==> src/rtl/mul_disp_ctrl.sv <==
// Multiplier sequencer: launches the 8x8 core, converts its product to BCD by
// shift-add-3, and publishes the digits atomically to a free-running 4-digit scanner.
module mul_disp_ctrl #(
    parameter int SCAN_DIV = 4,
    parameter int TIMEOUT  = 255
) (
    input  logic        clk,
    input  logic        rst,
    input  logic        start,
    input  logic [7:0]  a_in,
    input  logic [7:0]  b_in,
    output logic        mul_go,
    output logic [7:0]  mul_a,
    output logic [7:0]  mul_b,
    input  logic        mul_done,
    input  logic [15:0] mul_p,
    output logic        busy,
    output logic        done,
    output logic        err,
    output logic        ovf,
    output logic [19:0] bcd,
    output logic [3:0]  segen,
    output logic [3:0]  disp_bcd
);

    typedef enum logic [1:0] {
        ST_IDLE    = 2'd0,
        ST_LAUNCH  = 2'd1,
        ST_WAIT    = 2'd2,
        ST_CONVERT = 2'd3
    } state_t;

    // One shift-add-3 iteration on the {bcd[19:0], bin[15:0]} working register.
    function automatic logic [35:0] dd_step(input logic [35:0] w);
        logic [35:0] t;
        t = w;
        for (int i = 0; i < 5; i++) begin
            t[16+4*i +: 4] = (t[16+4*i +: 4] >= 4'd5) ? (t[16+4*i +: 4] + 4'd3)
                                                       : t[16+4*i +: 4];
        end
        return {t[34:0], 1'b0};
    endfunction

    state_t      state_r;
    logic [35:0] work_r;
    logic [3:0]  iter_r;
    logic [15:0] tcnt_r;
    logic [15:0] scan_cnt_r;
    logic [35:0] step_s;
    logic [35:0] first_s;

    // The capture edge already performs the first iteration, leaving 15 more in CONVERT.
    assign step_s  = dd_step(work_r);
    assign first_s = dd_step({20'd0, mul_p});

    // Sequencer FSM with registered handshake and status outputs.
    always_ff @(posedge clk) begin
        if (rst) begin
            state_r <= ST_IDLE;
            mul_go  <= 1'b0;
            mul_a   <= 8'd0;
            mul_b   <= 8'd0;
            busy    <= 1'b0;
            done    <= 1'b0;
            err     <= 1'b0;
            ovf     <= 1'b0;
            bcd     <= 20'd0;
            work_r  <= 36'd0;
            iter_r  <= 4'd0;
            tcnt_r  <= 16'd0;
        end else begin
            mul_go <= 1'b0;
            done   <= 1'b0;
            case (state_r)
                ST_IDLE: begin
                    if (start) begin
                        mul_a   <= a_in;
                        mul_b   <= b_in;
                        err     <= 1'b0;
                        mul_go  <= 1'b1;
                        busy    <= 1'b1;
                        state_r <= ST_LAUNCH;
                    end
                end
                ST_LAUNCH: begin
                    tcnt_r  <= 16'd0;
                    state_r <= ST_WAIT;
                end
                ST_WAIT: begin
                    if (mul_done) begin
                        work_r  <= first_s;
                        iter_r  <= 4'd1;
                        state_r <= ST_CONVERT;
                    end else if (tcnt_r >= 16'(TIMEOUT - 1)) begin
                        err     <= 1'b1;
                        busy    <= 1'b0;
                        state_r <= ST_IDLE;
                    end else if (tcnt_r != 16'hFFFF) begin
                        tcnt_r <= tcnt_r + 16'd1;
                    end
                end
                ST_CONVERT: begin
                    if (iter_r == 4'd15) begin
                        bcd     <= step_s[35:16];
                        ovf     <= |step_s[35:32];
                        done    <= 1'b1;
                        busy    <= 1'b0;
                        state_r <= ST_IDLE;
                    end else begin
                        work_r <= step_s;
                        iter_r <= iter_r + 4'd1;
                    end
                end
                default: begin
                    busy    <= 1'b0;
                    state_r <= ST_IDLE;
                end
            endcase
        end
    end

    // Free-running digit scanner, independent of the sequencer.
    always_ff @(posedge clk) begin
        if (rst) begin
            scan_cnt_r <= 16'd0;
            segen      <= 4'b0001;
        end else if (scan_cnt_r >= 16'(SCAN_DIV - 1)) begin
            scan_cnt_r <= 16'd0;
            segen      <= {segen[2:0], segen[3]};
        end else begin
            scan_cnt_r <= scan_cnt_r + 16'd1;
        end
    end

    // Digit mux driven from the published digits only.
    always_comb begin
        disp_bcd = 4'd0;
        case (segen)
            4'b0001: disp_bcd = bcd[3:0];
            4'b0010: disp_bcd = bcd[7:4];
            4'b0100: disp_bcd = bcd[11:8];
            4'b1000: disp_bcd = bcd[15:12];
            default: disp_bcd = 4'd0;
        endcase
    end

endmodule

==> config.mk <==
export PLATFORM = ihp-sg13g2
export DESIGN_NAME = mul_disp_ctrl
export DESIGN_NICKNAME = d
export VERILOG_FILES = /design/src/rtl/mul_disp_ctrl.sv
export SDC_FILE = /design/constraint.sdc
export NUM_CORES = 1
export LEC_CHECK = 0
export ABC_AREA = 1
export BUFFER_PORTS_ARGS = -buffer_cell sg13g2_buf_2
export CAP_MARGIN = 15
export CORE_MARGIN = 30
export CORE_UTILIZATION = 57
export DETAILED_ROUTE_END_ITERATION = 7
export PLACE_DENSITY = 0.82
export SLEW_MARGIN = 20
export SYNTH_ARGS = -nofsm -noshare
export SYNTH_HDL_FRONTEND = slang
export SYNTH_SLANG_ARGS = --single-unit
==> constraint.sdc <==
create_clock -name clk -period 1.2 [get_ports clk]
set_input_delay 0.24 -clock clk [delete_from_list [all_inputs] [get_ports clk]]
set_output_delay 0.24 -clock clk [all_outputs]
set_load 0.005 [all_outputs]
==> impl_metrics.yaml, run 1 <==
status:
  status: "finished, violations left"
  violations: "fanout limit, setup timing"
route:
  drc_errors: 0
  routed-wl-metal4_um: 869
  dr_total_vias: 5110
  dr.pass1.iters: 4
  post_drt_via_cell_ratio: 5.26
  detail-route-antenna-nets: 0
  wirelength_mm: 21.2
  drt_iter0_drc: 289
  wl_metal3_mm: 8.25
  wl_metal2_mm: 12.0
  wl_per_cell_um: 21.8
grt:
  grt_use_total_pct: 7.52
  grt_max_degree: 17
  grt_pass1_wl_mm: 32.4
  grt_remaining_overflow: 0
  grt_pass1_vias: 5004
  antenna_found_initial: 0
timing:
  skew_ns: 0.0139
  fanout_violations: 1
  worst_slack_ns: -0.215
  setup_violations: 4
  tightest_slew_ns: 0.216
  max_clock_freq_ghz: 0.707
  slew_viol_final: 0
  fin_tns_setup_ns: -0.816
  fin_crit_ns: 1.42
  rsz0062_at_grt: "true"
  finalCritPeriodShare_pct: 118
  max_slew_margin_pct: 91.4
  hold_viol_final: 0
  hold_slack_ns: 0.0287
finish:
  fill_cells: 748
  drive_gt1_share_pct: 19.9
  area_growth_syn_to_layout_pct: 32.4
  fin_area_mm2: 0.0134
  multi_input_area_mm2: 0.00367
  regArea_mm2: 0.00579
  fin_nets: 999
  antenna_cells: 0
yosys:
  netlist_area_mm2: 0.0101
  yosys.area.top_type_share_pct: 57.2
  ys_ff_latch: 118
  yosysTopAreaCell: "dfrbpq_1"
  synth_cells: 640
  netlist_top_cells_count: "dfrbpq_1 (118), nand2_1 (114), a21oi_1 (72)"
  synthDistinctLibCells: 28
  synth_area_per_cell_um2: 15.8
  synth_area_leaders: "dfrbpq_1 (57%), nand2_1 (8.2%), a21oi_1 (6.5%)"
  ys.flop_type: "dfrbpq_1"
  synth_most_common_cell: "dfrbpq_1"
  yosysSeqAreaShare_pct: 57.2
  yosys_warnings: 1
critical_path:
  arrival_ns: 1.18
  endpoint_kind: "output port"
  cp_max_fo: 4
  crit_chain: "inv_4 > nand2_2 > nor3_2 > a22oi_1 > nand3_1 > buf_2"
  start_kind: "register"
  slowest_delay_ns: 0.22
  cp.required_ns: 0.96
  cpMaxStageDelayCell: "dfrbpq_2"
  crit_type: "reg2out"
clocking:
  clk_latency_ns: 0.43
  htree_levels: 5
  cts_tree: "done"
  cts_root_buf: "buf_4"
  cts_inserted_buffers: 49
  max-clock-path-buffers: 3
  clk_pin_slew_ns: 0.03
  clkSinkCount: 118
floorplanning:
  die_h_um: 193
  tap_cells: 0
  rows: 35
  start_util_pct: 57.7
  ios: 85
  core_mm2: 0.0175
  die-area_mm2: 0.0373
  die_w_um: 193
power_and_ir_drop:
  power_mw: 11.6
  p_int_mw: 8.99
  p_switching_mw: 2.63
  seqPwrFrac_pct: 54.6
  p_sw_share_pct: 22.6
  power_frac_comb_pct: 17.8
  power.leakage_nw: 344
  power.share.clock_pct: 27.6
  peakVddDrop_mv: 11.0
  p_per_area_mw_per_mm2: 868
placement:
  dp_hpwl_mm: 15.5
  placed_cell_area_mm2: 0.0119
  port_buffers: 84
  place.gp.congestion: 0.551
min_path:
  hp-class: "in2reg"
flow_run:
  max_cap_viol_count: 0
[power groups by stage]
stage	registers [mW]	clock network (mW)	logic, mW
5_1_grt	6.39	3.41	2.29
4_1_cts	6.34	3.22	1.92
3_5_place_dp	6.39	0	1.85
6_report	6.35	3.21	2.06
3_3_place_gp	6.36	0	1.76
2_1_floorplan	6.31	0	1.41
[critical path, delay by kind of cell, from the launching register on]
kind                   cells  cell delay, ns
and+or+nand+nor            3            0.27
buffers and inverters      2            0.13
AOI/OAI and AO/OA          1            0.12
DFF                        1            0.22
[path summary, 6_finish.rpt]
path,to,start,cells past startpoint,slack (ns)
worst min register to register,tcnt_r[15]$_SDFFE_PP0P_,tcnt_r[15]$_SDFFE_PP0P_,2,0.28
worst min-delay path,work_r[1]$_SDFFE_PP0P_,mul_p[0],3,0.03
worst max-delay path,disp_bcd[0],segen[0]$_SDFFE_PP1P_,6,-0.22
worst max register to register,tcnt_r[2]$_SDFFE_PP0P_,state_r[1]$_SDFFE_PP0P_,8,0.03
[what timing repair did]
action | in CTS | in global routing
endpoints found under the hold margin | 15 | 3
setup buffers | 10 | 6
gates resized for setup | 20 | 18
endpoints found under the setup margin | 11 | 57
pin swaps | 10 | 4
hold buffers | 15 | 2
[metrics by stage]
stage | setup WS (ns) | util (%) | instances
floorplan | 0.145 | - | 770
global placement | 0.0379 | 68.1 | 879
detailed placement | -0.0179 | 68.2 | 880
CTS | -0.194 | 75.6 | 964
global route | -0.307 | 76.4 | 971
finish | -0.215 | 76.4 | 971
[cells in the final DEF, fill, tap and decap left out, types with 6 or more instances in the layout]
cell           synthesis  final
buf_1                 17     42
buf_4                  3     36
dfrbpq_2               0      6
nand3_1               32     32
tielo                  1     14
inv_1                 66     74
nor2b_1               35     35
nand2_2                2      8
a21oi_1               72     72
nand2_1              114    108
a22oi_1               10     10
nor2_2                 6      7
dlygate4sd3_1          0     17
buf_2                  6    108
tiehi                  1    118
buf_8                  4     18
dfrbpq_1             118    112
o21ai_1               62     62
nor2_1                43     42
nand2b_1              10     10
nor3_1                21     19
[state kept, by name, summed over array words and instances (netlist names)]
register and cells:
bcd 20, busy 1, done 1, err 1, iter_r 4, mul_a 8, mul_b 8, mul_go 1
ovf 1, scan_cnt_r 16, segen 4, state_r 2, tcnt_r 16, work_r 35
[kinds of logic after synthesis]
kind of cell / Yosys count / share of synthesized area (%)
DFF: 118 / 57.2
buffers and inverters: 99 / 7.00
xor gates and xnor gates: 2 / 0.287
and+or+nand+nor: 273 / 22.0
AOI/OAI and AO/OA: 146 / 13.4
other: 2 / 0.144
[cell type report]
class	count	area share [%]
Tie cell	132	7.16
Sequential cell	118	43.3
Clock inverter	10	0.407
Clock buffer	49	6.40
Timing Repair Buffer	172	12.3
Inverter	69	3.01
Multi-Input combinational cell	421	27.4
[metal layers]
metal	vias to the layer above	GRT usage, %	part of all wire [%]
Metal1	2707	-	-
Metal4	0	0.349	4.1
Metal2	2258	20.5	57
Metal3	145	10.4	39
Metal5	-	0	0
Note: power is estimated with default switching activity, not from simulation.
==> inputs of run 2 (changes only) <==
Settings changed: CORE_ASPECT_RATIO set to 2.
==> run 2 against run 1 <==
The run still ends with fanout limit, setup timing unresolved. Sequential power barely moved. Power rose by 19%. Die area rose by 2.6%. Core utilization rose by 2.8 points. Global-route usage rose by 0.17 points. Register-to-register slack improved by 0.06 ns. First-iteration DRC count rose by 34%. Worst hold slack improved by 0.0098 ns. Critical path depth did not move. Combinational power fell by 2%. Clock power rose by 71%. Design area rose by 2.6%. Critical path type unchanged. Largest cell class unchanged. Highest routed layer is now Metal5.
==> impl_metrics.yaml, run 2 (synthesized netlist as in run 1, its figures left out) <==
grt:
  grt_pass1_vias: 4990
  grt_max_degree: 17
  grt_pass1_wl_mm: 33.0
  grt_remaining_overflow: 0
  antenna_found_initial: 0
  grt_use_total_pct: 7.69
clocking:
  clk_latency_ns: 0.37
  cts_inserted_buffers: 49
  cts_root_buf: "buf_8"
  clkSinkCount: 118
  max-clock-path-buffers: 3
  cts_tree: "done"
  htree_levels: 5
  clk_pin_slew_ns: 0.02
critical_path:
  arrival_ns: 1.11
  endpoint_kind: "output port"
  cp.required_ns: 0.96
  crit_type: "reg2out"
  cp_max_fo: 4
  start_kind: "register"
floorplanning:
  die_h_um: 248
  tap_cells: 0
  ios: 85
  die_w_um: 154
  die-area_mm2: 0.0383
  rows: 49
  start_util_pct: 58.3
  core_mm2: 0.0173
finish:
  largest_reg_flops: 35
  mostFrequentLayoutCells: "tiehi (118), dfrbpq_1 (114), nand2_1 (109)"
  antenna_cells: 0
  fin_nets: 979
  top_regs: "work_r: 35 flops, bcd: 20 flops"
  area_growth_syn_to_layout_pct: 35.8
  final_common_cell: "tiehi"
  fin_cells: 951
  top_register: "work_r"
  fin_util_pct: 79.2
  drive_gt1_share_pct: 19.8
timing:
  worst_slack_ns: -0.145
  tightest_slew_ns: 0.274
  rsz0062_at_grt: "true"
  max_clock_freq_ghz: 0.743
  max_slew_margin_pct: 89.1
  skew_ns: 0.0110
  hold_viol_final: 0
  fin_crit_ns: 1.35
  setup_violations: 4
  slew_viol_final: 0
  finalCritPeriodShare_pct: 112
  fanout_violations: 1
route:
  drc_errors: 0
  post_drt_via_cell_ratio: 5.39
  detail-route-antenna-nets: 0
  drt_iter0_drc: 386
  wirelength_mm: 21.5
  dr.pass1.iters: 4
  dr_total_vias: 5128
  wl_per_cell_um: 22.6
power_and_ir_drop:
  p_per_area_mw_per_mm2: 1010
  peakVddDrop_mv: 13.8
  power.leakage_nw: 327
flow_run:
  max_cap_viol_count: 0
placement:
  dp_slack_ns: 0.0328
  port_buffers: 84
  place_inst: 884
  dp_hpwl_mm: 15.8
  place.gp.congestion: 0.546
min_path:
  hp-class: "in2reg"
status:
  status: "finished, violations left"
  violations: "fanout limit, setup timing"
[run 2: cell count changes in the layout (fill, tap and decap cells not counted), sizes merged]
cell | before | now
dlygate4sd3 | 17 | 1
buf | 204 | 200
[run 2: worst paths after layout]
| check | from | end | slack [ns] | cells past startpoint |
|---|---|---|---|---|
| worst max-delay path | segen[0]$_SDFFE_PP1P_ | disp_bcd[1] | -0.15 | 6 |
| worst min-delay path | a_in[0] | mul_a[0]$_SDFFE_PP0P_ | 0.04 | 3 |
| worst max register to register | tcnt_r[13]$_SDFFE_PP0P_ | tcnt_r[7]$_SDFFE_PP0P_ | 0.09 | 8 |
| worst min register to register | tcnt_r[15]$_SDFFE_PP0P_ | tcnt_r[15]$_SDFFE_PP0P_ | 0.28 | 2 |
[run 2: worst max-delay path, cell delays in order (launching register included)]
cell and delay [ns]:
dfrbpq_2 0.21, inv_4 0.04, nor4_2 0.15, buf_2 0.13, a22oi_1 0.07, nand3_1 0.05, buf_2 0.08
[run 2: final cells by class]
class | count | area [um2]
timing repair buffer | 152 | 1360
sequential | 118 | 5790
tie | 132 | 958
fill | 690 | 3610
inverter | 69 | 401
clock inverter | 10 | 54.4
clock buffer | 49 | 1500
multi-input combinational | 421 | 3670
[run 2: layer usage]
metal   routed length (um)  GRT usage, %  vias up
Metal1                   -             -     2684
Metal2               12300          22.1     2240
Metal3                7710          9.69      202
Metal4                1410         0.511        2
Metal5                  15             0        -
[run 2: per-stage QoR]
step	hold WS [ns]	cell area, um2	total power, mW	setup TNS [ns]
floorplan	0.251	11100	7.72	0
CTS	0.0254	13600	13.8	-0.470
global placement	0.261	12000	8.16	0
detailed placement	0.267	12000	8.26	0
global route	0.00248	13700	14.4	-0.833
finish	0.0385	13700	13.9	-0.541
[run 2: power breakdown]
part | internal, mW | total [mW] | switching, mW
sequential | 6.10 | 6.35 | 0.253
clock | 3.97 | 5.50 | 1.53
combinational | 0.849 | 2.02 | 1.17
total | 10.9 | 13.9 | 2.96
[run 2: timing repair]
action / in CTS / in global routing
gates resized for setup: 15 / 25
hold endpoints to repair: 0 / 2
hold buffers: 0 / 1
setup buffers: 5 / 2
pin swaps: 8 / 5
endpoints found under the setup margin: 4 / 65
==> inputs of run 3 (changes only) <==
Settings changed: ABC_AREA 1 to not set.
==> run 3 against run 2 <==
The flow still finishes with violations (fanout limit, setup timing). Fmax is 4.8% lower. Worst hold slack better by 0.0089 ns. Die area increased by 1.5%. Count of clock-buffer cells in the layout did not move. Sequential power shrank 12%. Global-route usage grew 0.76 points. Clock skew decreased by 0.0034 ns. Core utilization down 0.61 points.
==> impl_metrics.yaml, run 3 <==
finish:
  drive_gt1_share_pct: 21.2
  antenna_cells: 0
  fin_nets: 962
  top_regs: "work_r: 35 flops, bcd: 20 flops"
  top_register: "work_r"
  final_common_cell: "tiehi"
  largest_reg_flops: 35
  mostFrequentLayoutCells: "tiehi (118), dfrbpq_1 (107), buf_2 (105)"
  fill_cells: 665
  fin_cells: 934
  area_growth_syn_to_layout_pct: 35.9
  fin_util_pct: 78.6
grt:
  grt_remaining_overflow: 0
  antenna_found_initial: 0
  grt_use_total_pct: 8.45
  grt_max_degree: 17
  grt_pass1_vias: 5158
  grt_pass1_wl_mm: 36.3
timing:
  fin_tns_setup_ns: -0.745
  fin_crit_ns: 1.41
  finalCritPeriodShare_pct: 118
  slew_viol_final: 0
  worst_slack_ns: -0.212
  max_slew_margin_pct: 89.6
  hold_slack_ns: 0.0474
  tightest_slew_ns: 0.260
  skew_ns: 0.00760
  fanout_violations: 1
  rsz0062_at_grt: "true"
  hold_viol_final: 0
  max_clock_freq_ghz: 0.708
  setup_violations: 4
power_and_ir_drop:
  power.leakage_nw: 358
  peakVddDrop_mv: 10.4
  p_per_area_mw_per_mm2: 836
floorplanning:
  rows: 50
  core_mm2: 0.0179
  die_w_um: 155
  tap_cells: 0
  die-area_mm2: 0.0389
  die_h_um: 250
  start_util_pct: 57.8
  ios: 85
yosys:
  yosys.area.top_type_share_pct: 55.9
  ys_ff_latch: 118
  netlist_top_cells_count: "dfrbpq_1 (118), nor2_1 (80), nand2_1 (74)"
  synth_area_per_cell_um2: 16.5
  yosysTopAreaCell: "dfrbpq_1"
  netlist_area_mm2: 0.0103
  synthDistinctLibCells: 31
  synth_cells: 627
  yosysSeqAreaShare_pct: 55.9
  synth_most_common_cell: "dfrbpq_1"
  yosys_warnings: 1
  synth_area_leaders: "dfrbpq_1 (56%), nor2_1 (5.6%), a21oi_1 (5.4%)"
  ys.flop_type: "dfrbpq_1"
clocking:
  cts_root_buf: "buf_8"
  clk_pin_slew_ns: 0.02
  max-clock-path-buffers: 3
  cts_tree: "done"
  clk_latency_ns: 0.37
  htree_levels: 5
  cts_inserted_buffers: 49
  clkSinkCount: 118
  hold_buffers: 0
route:
  dr.pass1.iters: 5
  routed-wl-metal4_mm: 2.17
  post_drt_via_cell_ratio: 5.88
  detail-route-antenna-nets: 0
  wl_per_cell_um: 25.5
  dr_total_vias: 5490
  drc_errors: 0
  wl_metal2_mm: 13.6
  wl_metal3_mm: 8.00
  drt_iter0_drc: 461
  wirelength_mm: 23.8
status:
  status: "finished, violations left"
  violations: "fanout limit, setup timing"
critical_path:
  arrival_ns: 1.17
  crit_type: "reg2out"
  endpoint_kind: "output port"
  cp.required_ns: 0.96
  cp_max_fo: 5
  start_kind: "register"
placement:
  dp_hpwl_mm: 17.0
  place_inst: 856
  port_buffers: 84
  place.gp.congestion: 0.559
min_path:
  hp-class: "in2reg"
flow_run:
  max_cap_viol_count: 0
[run 3: cell types whose count changed in the layout (fill, tap and decap cells not counted), sizes merged, moves of 21 or more]
cell   previous run  this run
nor2             49        82
inv              79        16
nor2b            35         9
and2              1        30
nand2           116        76
buf             200       221
[run 3: stage by stage]
stage	instance area, um2	setup slack [ns]	total power [mW]
2_1_floorplan	11300	0.105	5.96
3_3_place_gp	12200	0.0625	6.16
3_5_place_dp	12200	0.000632	6.19
4_1_cts	13800	-0.175	11.7
5_1_grt	14000	-0.306	12.1
6_report	14000	-0.212	11.7
[run 3: final timing paths]
path / from / end / slack, ns / cells past startpoint
worst min-delay path: a_in[7] / mul_a[7]$_SDFFE_PP0P_ / 0.05 / 3
worst min register to register: tcnt_r[13]$_SDFFE_PP0P_ / tcnt_r[13]$_SDFFE_PP0P_ / 0.28 / 1
worst max-delay path: segen[1]$_SDFFE_PP0P_ / disp_bcd[3] / -0.21 / 6
worst max register to register: state_r[1]$_SDFFE_PP0P_ / tcnt_r[5]$_SDFFE_PP0P_ / 0.02 / 6
[run 3: final cells by class]
cell class                 count  area [um2]  share of cell area [%]
timing repair buffer         172        1590                    11.4
multi-input combinational    447        4100                    29.2
sequential                   118        5800                    41.3
inverter                       6        32.7                   0.233
clock buffer                  49        1500                    10.7
clock inverter                10        54.4                   0.388
tie                          132         958                    6.82
[run 3: kinds of logic (layout without fill, tap and decap cells)]
logic type                after synthesis  in the layout  synth area share (%)
DFF                                   118            118                  55.9
AOI/OAI and AO/OA                     136            136                  13.0
xor gates and xnor gates                6              6                 0.843
and+or+nand+nor                       300            300                  24.4
other                                   2            132                 0.140
muxes                                   5              5                 0.878
buffers and inverters                  60            237                  4.81
[run 3: repair_timing]
item,in CTS,in global routing
setup endpoints to repair,23,61
setup buffers,5,15
gates resized for setup,13,26
pin swaps,4,12
[run 3: per-layer routing]
metal / global-route usage [%] / part of all wire [%]
Metal5: 0 / 0.13
Metal4: 1.01 / 9.1
Metal3: 9.72 / 34
Metal2: 25.0 / 57
[run 3: critical path, cell delays in order (launching register included)]
cell      delay (ns)
dfrbpq_2        0.21
nor2b_2         0.16
a22oi_1         0.09
nor2_1          0.07
a21oi_1         0.05
o21ai_1         0.11
buf_2           0.11
[run 3: report_power, final]
part,switching (mW),total [mW],internal (mW)
Clock,1.56,5.52,3.97
Combinational,0.370,0.625,0.255
Sequential,0.0647,5.59,5.52
Total,1.99,11.7,9.74
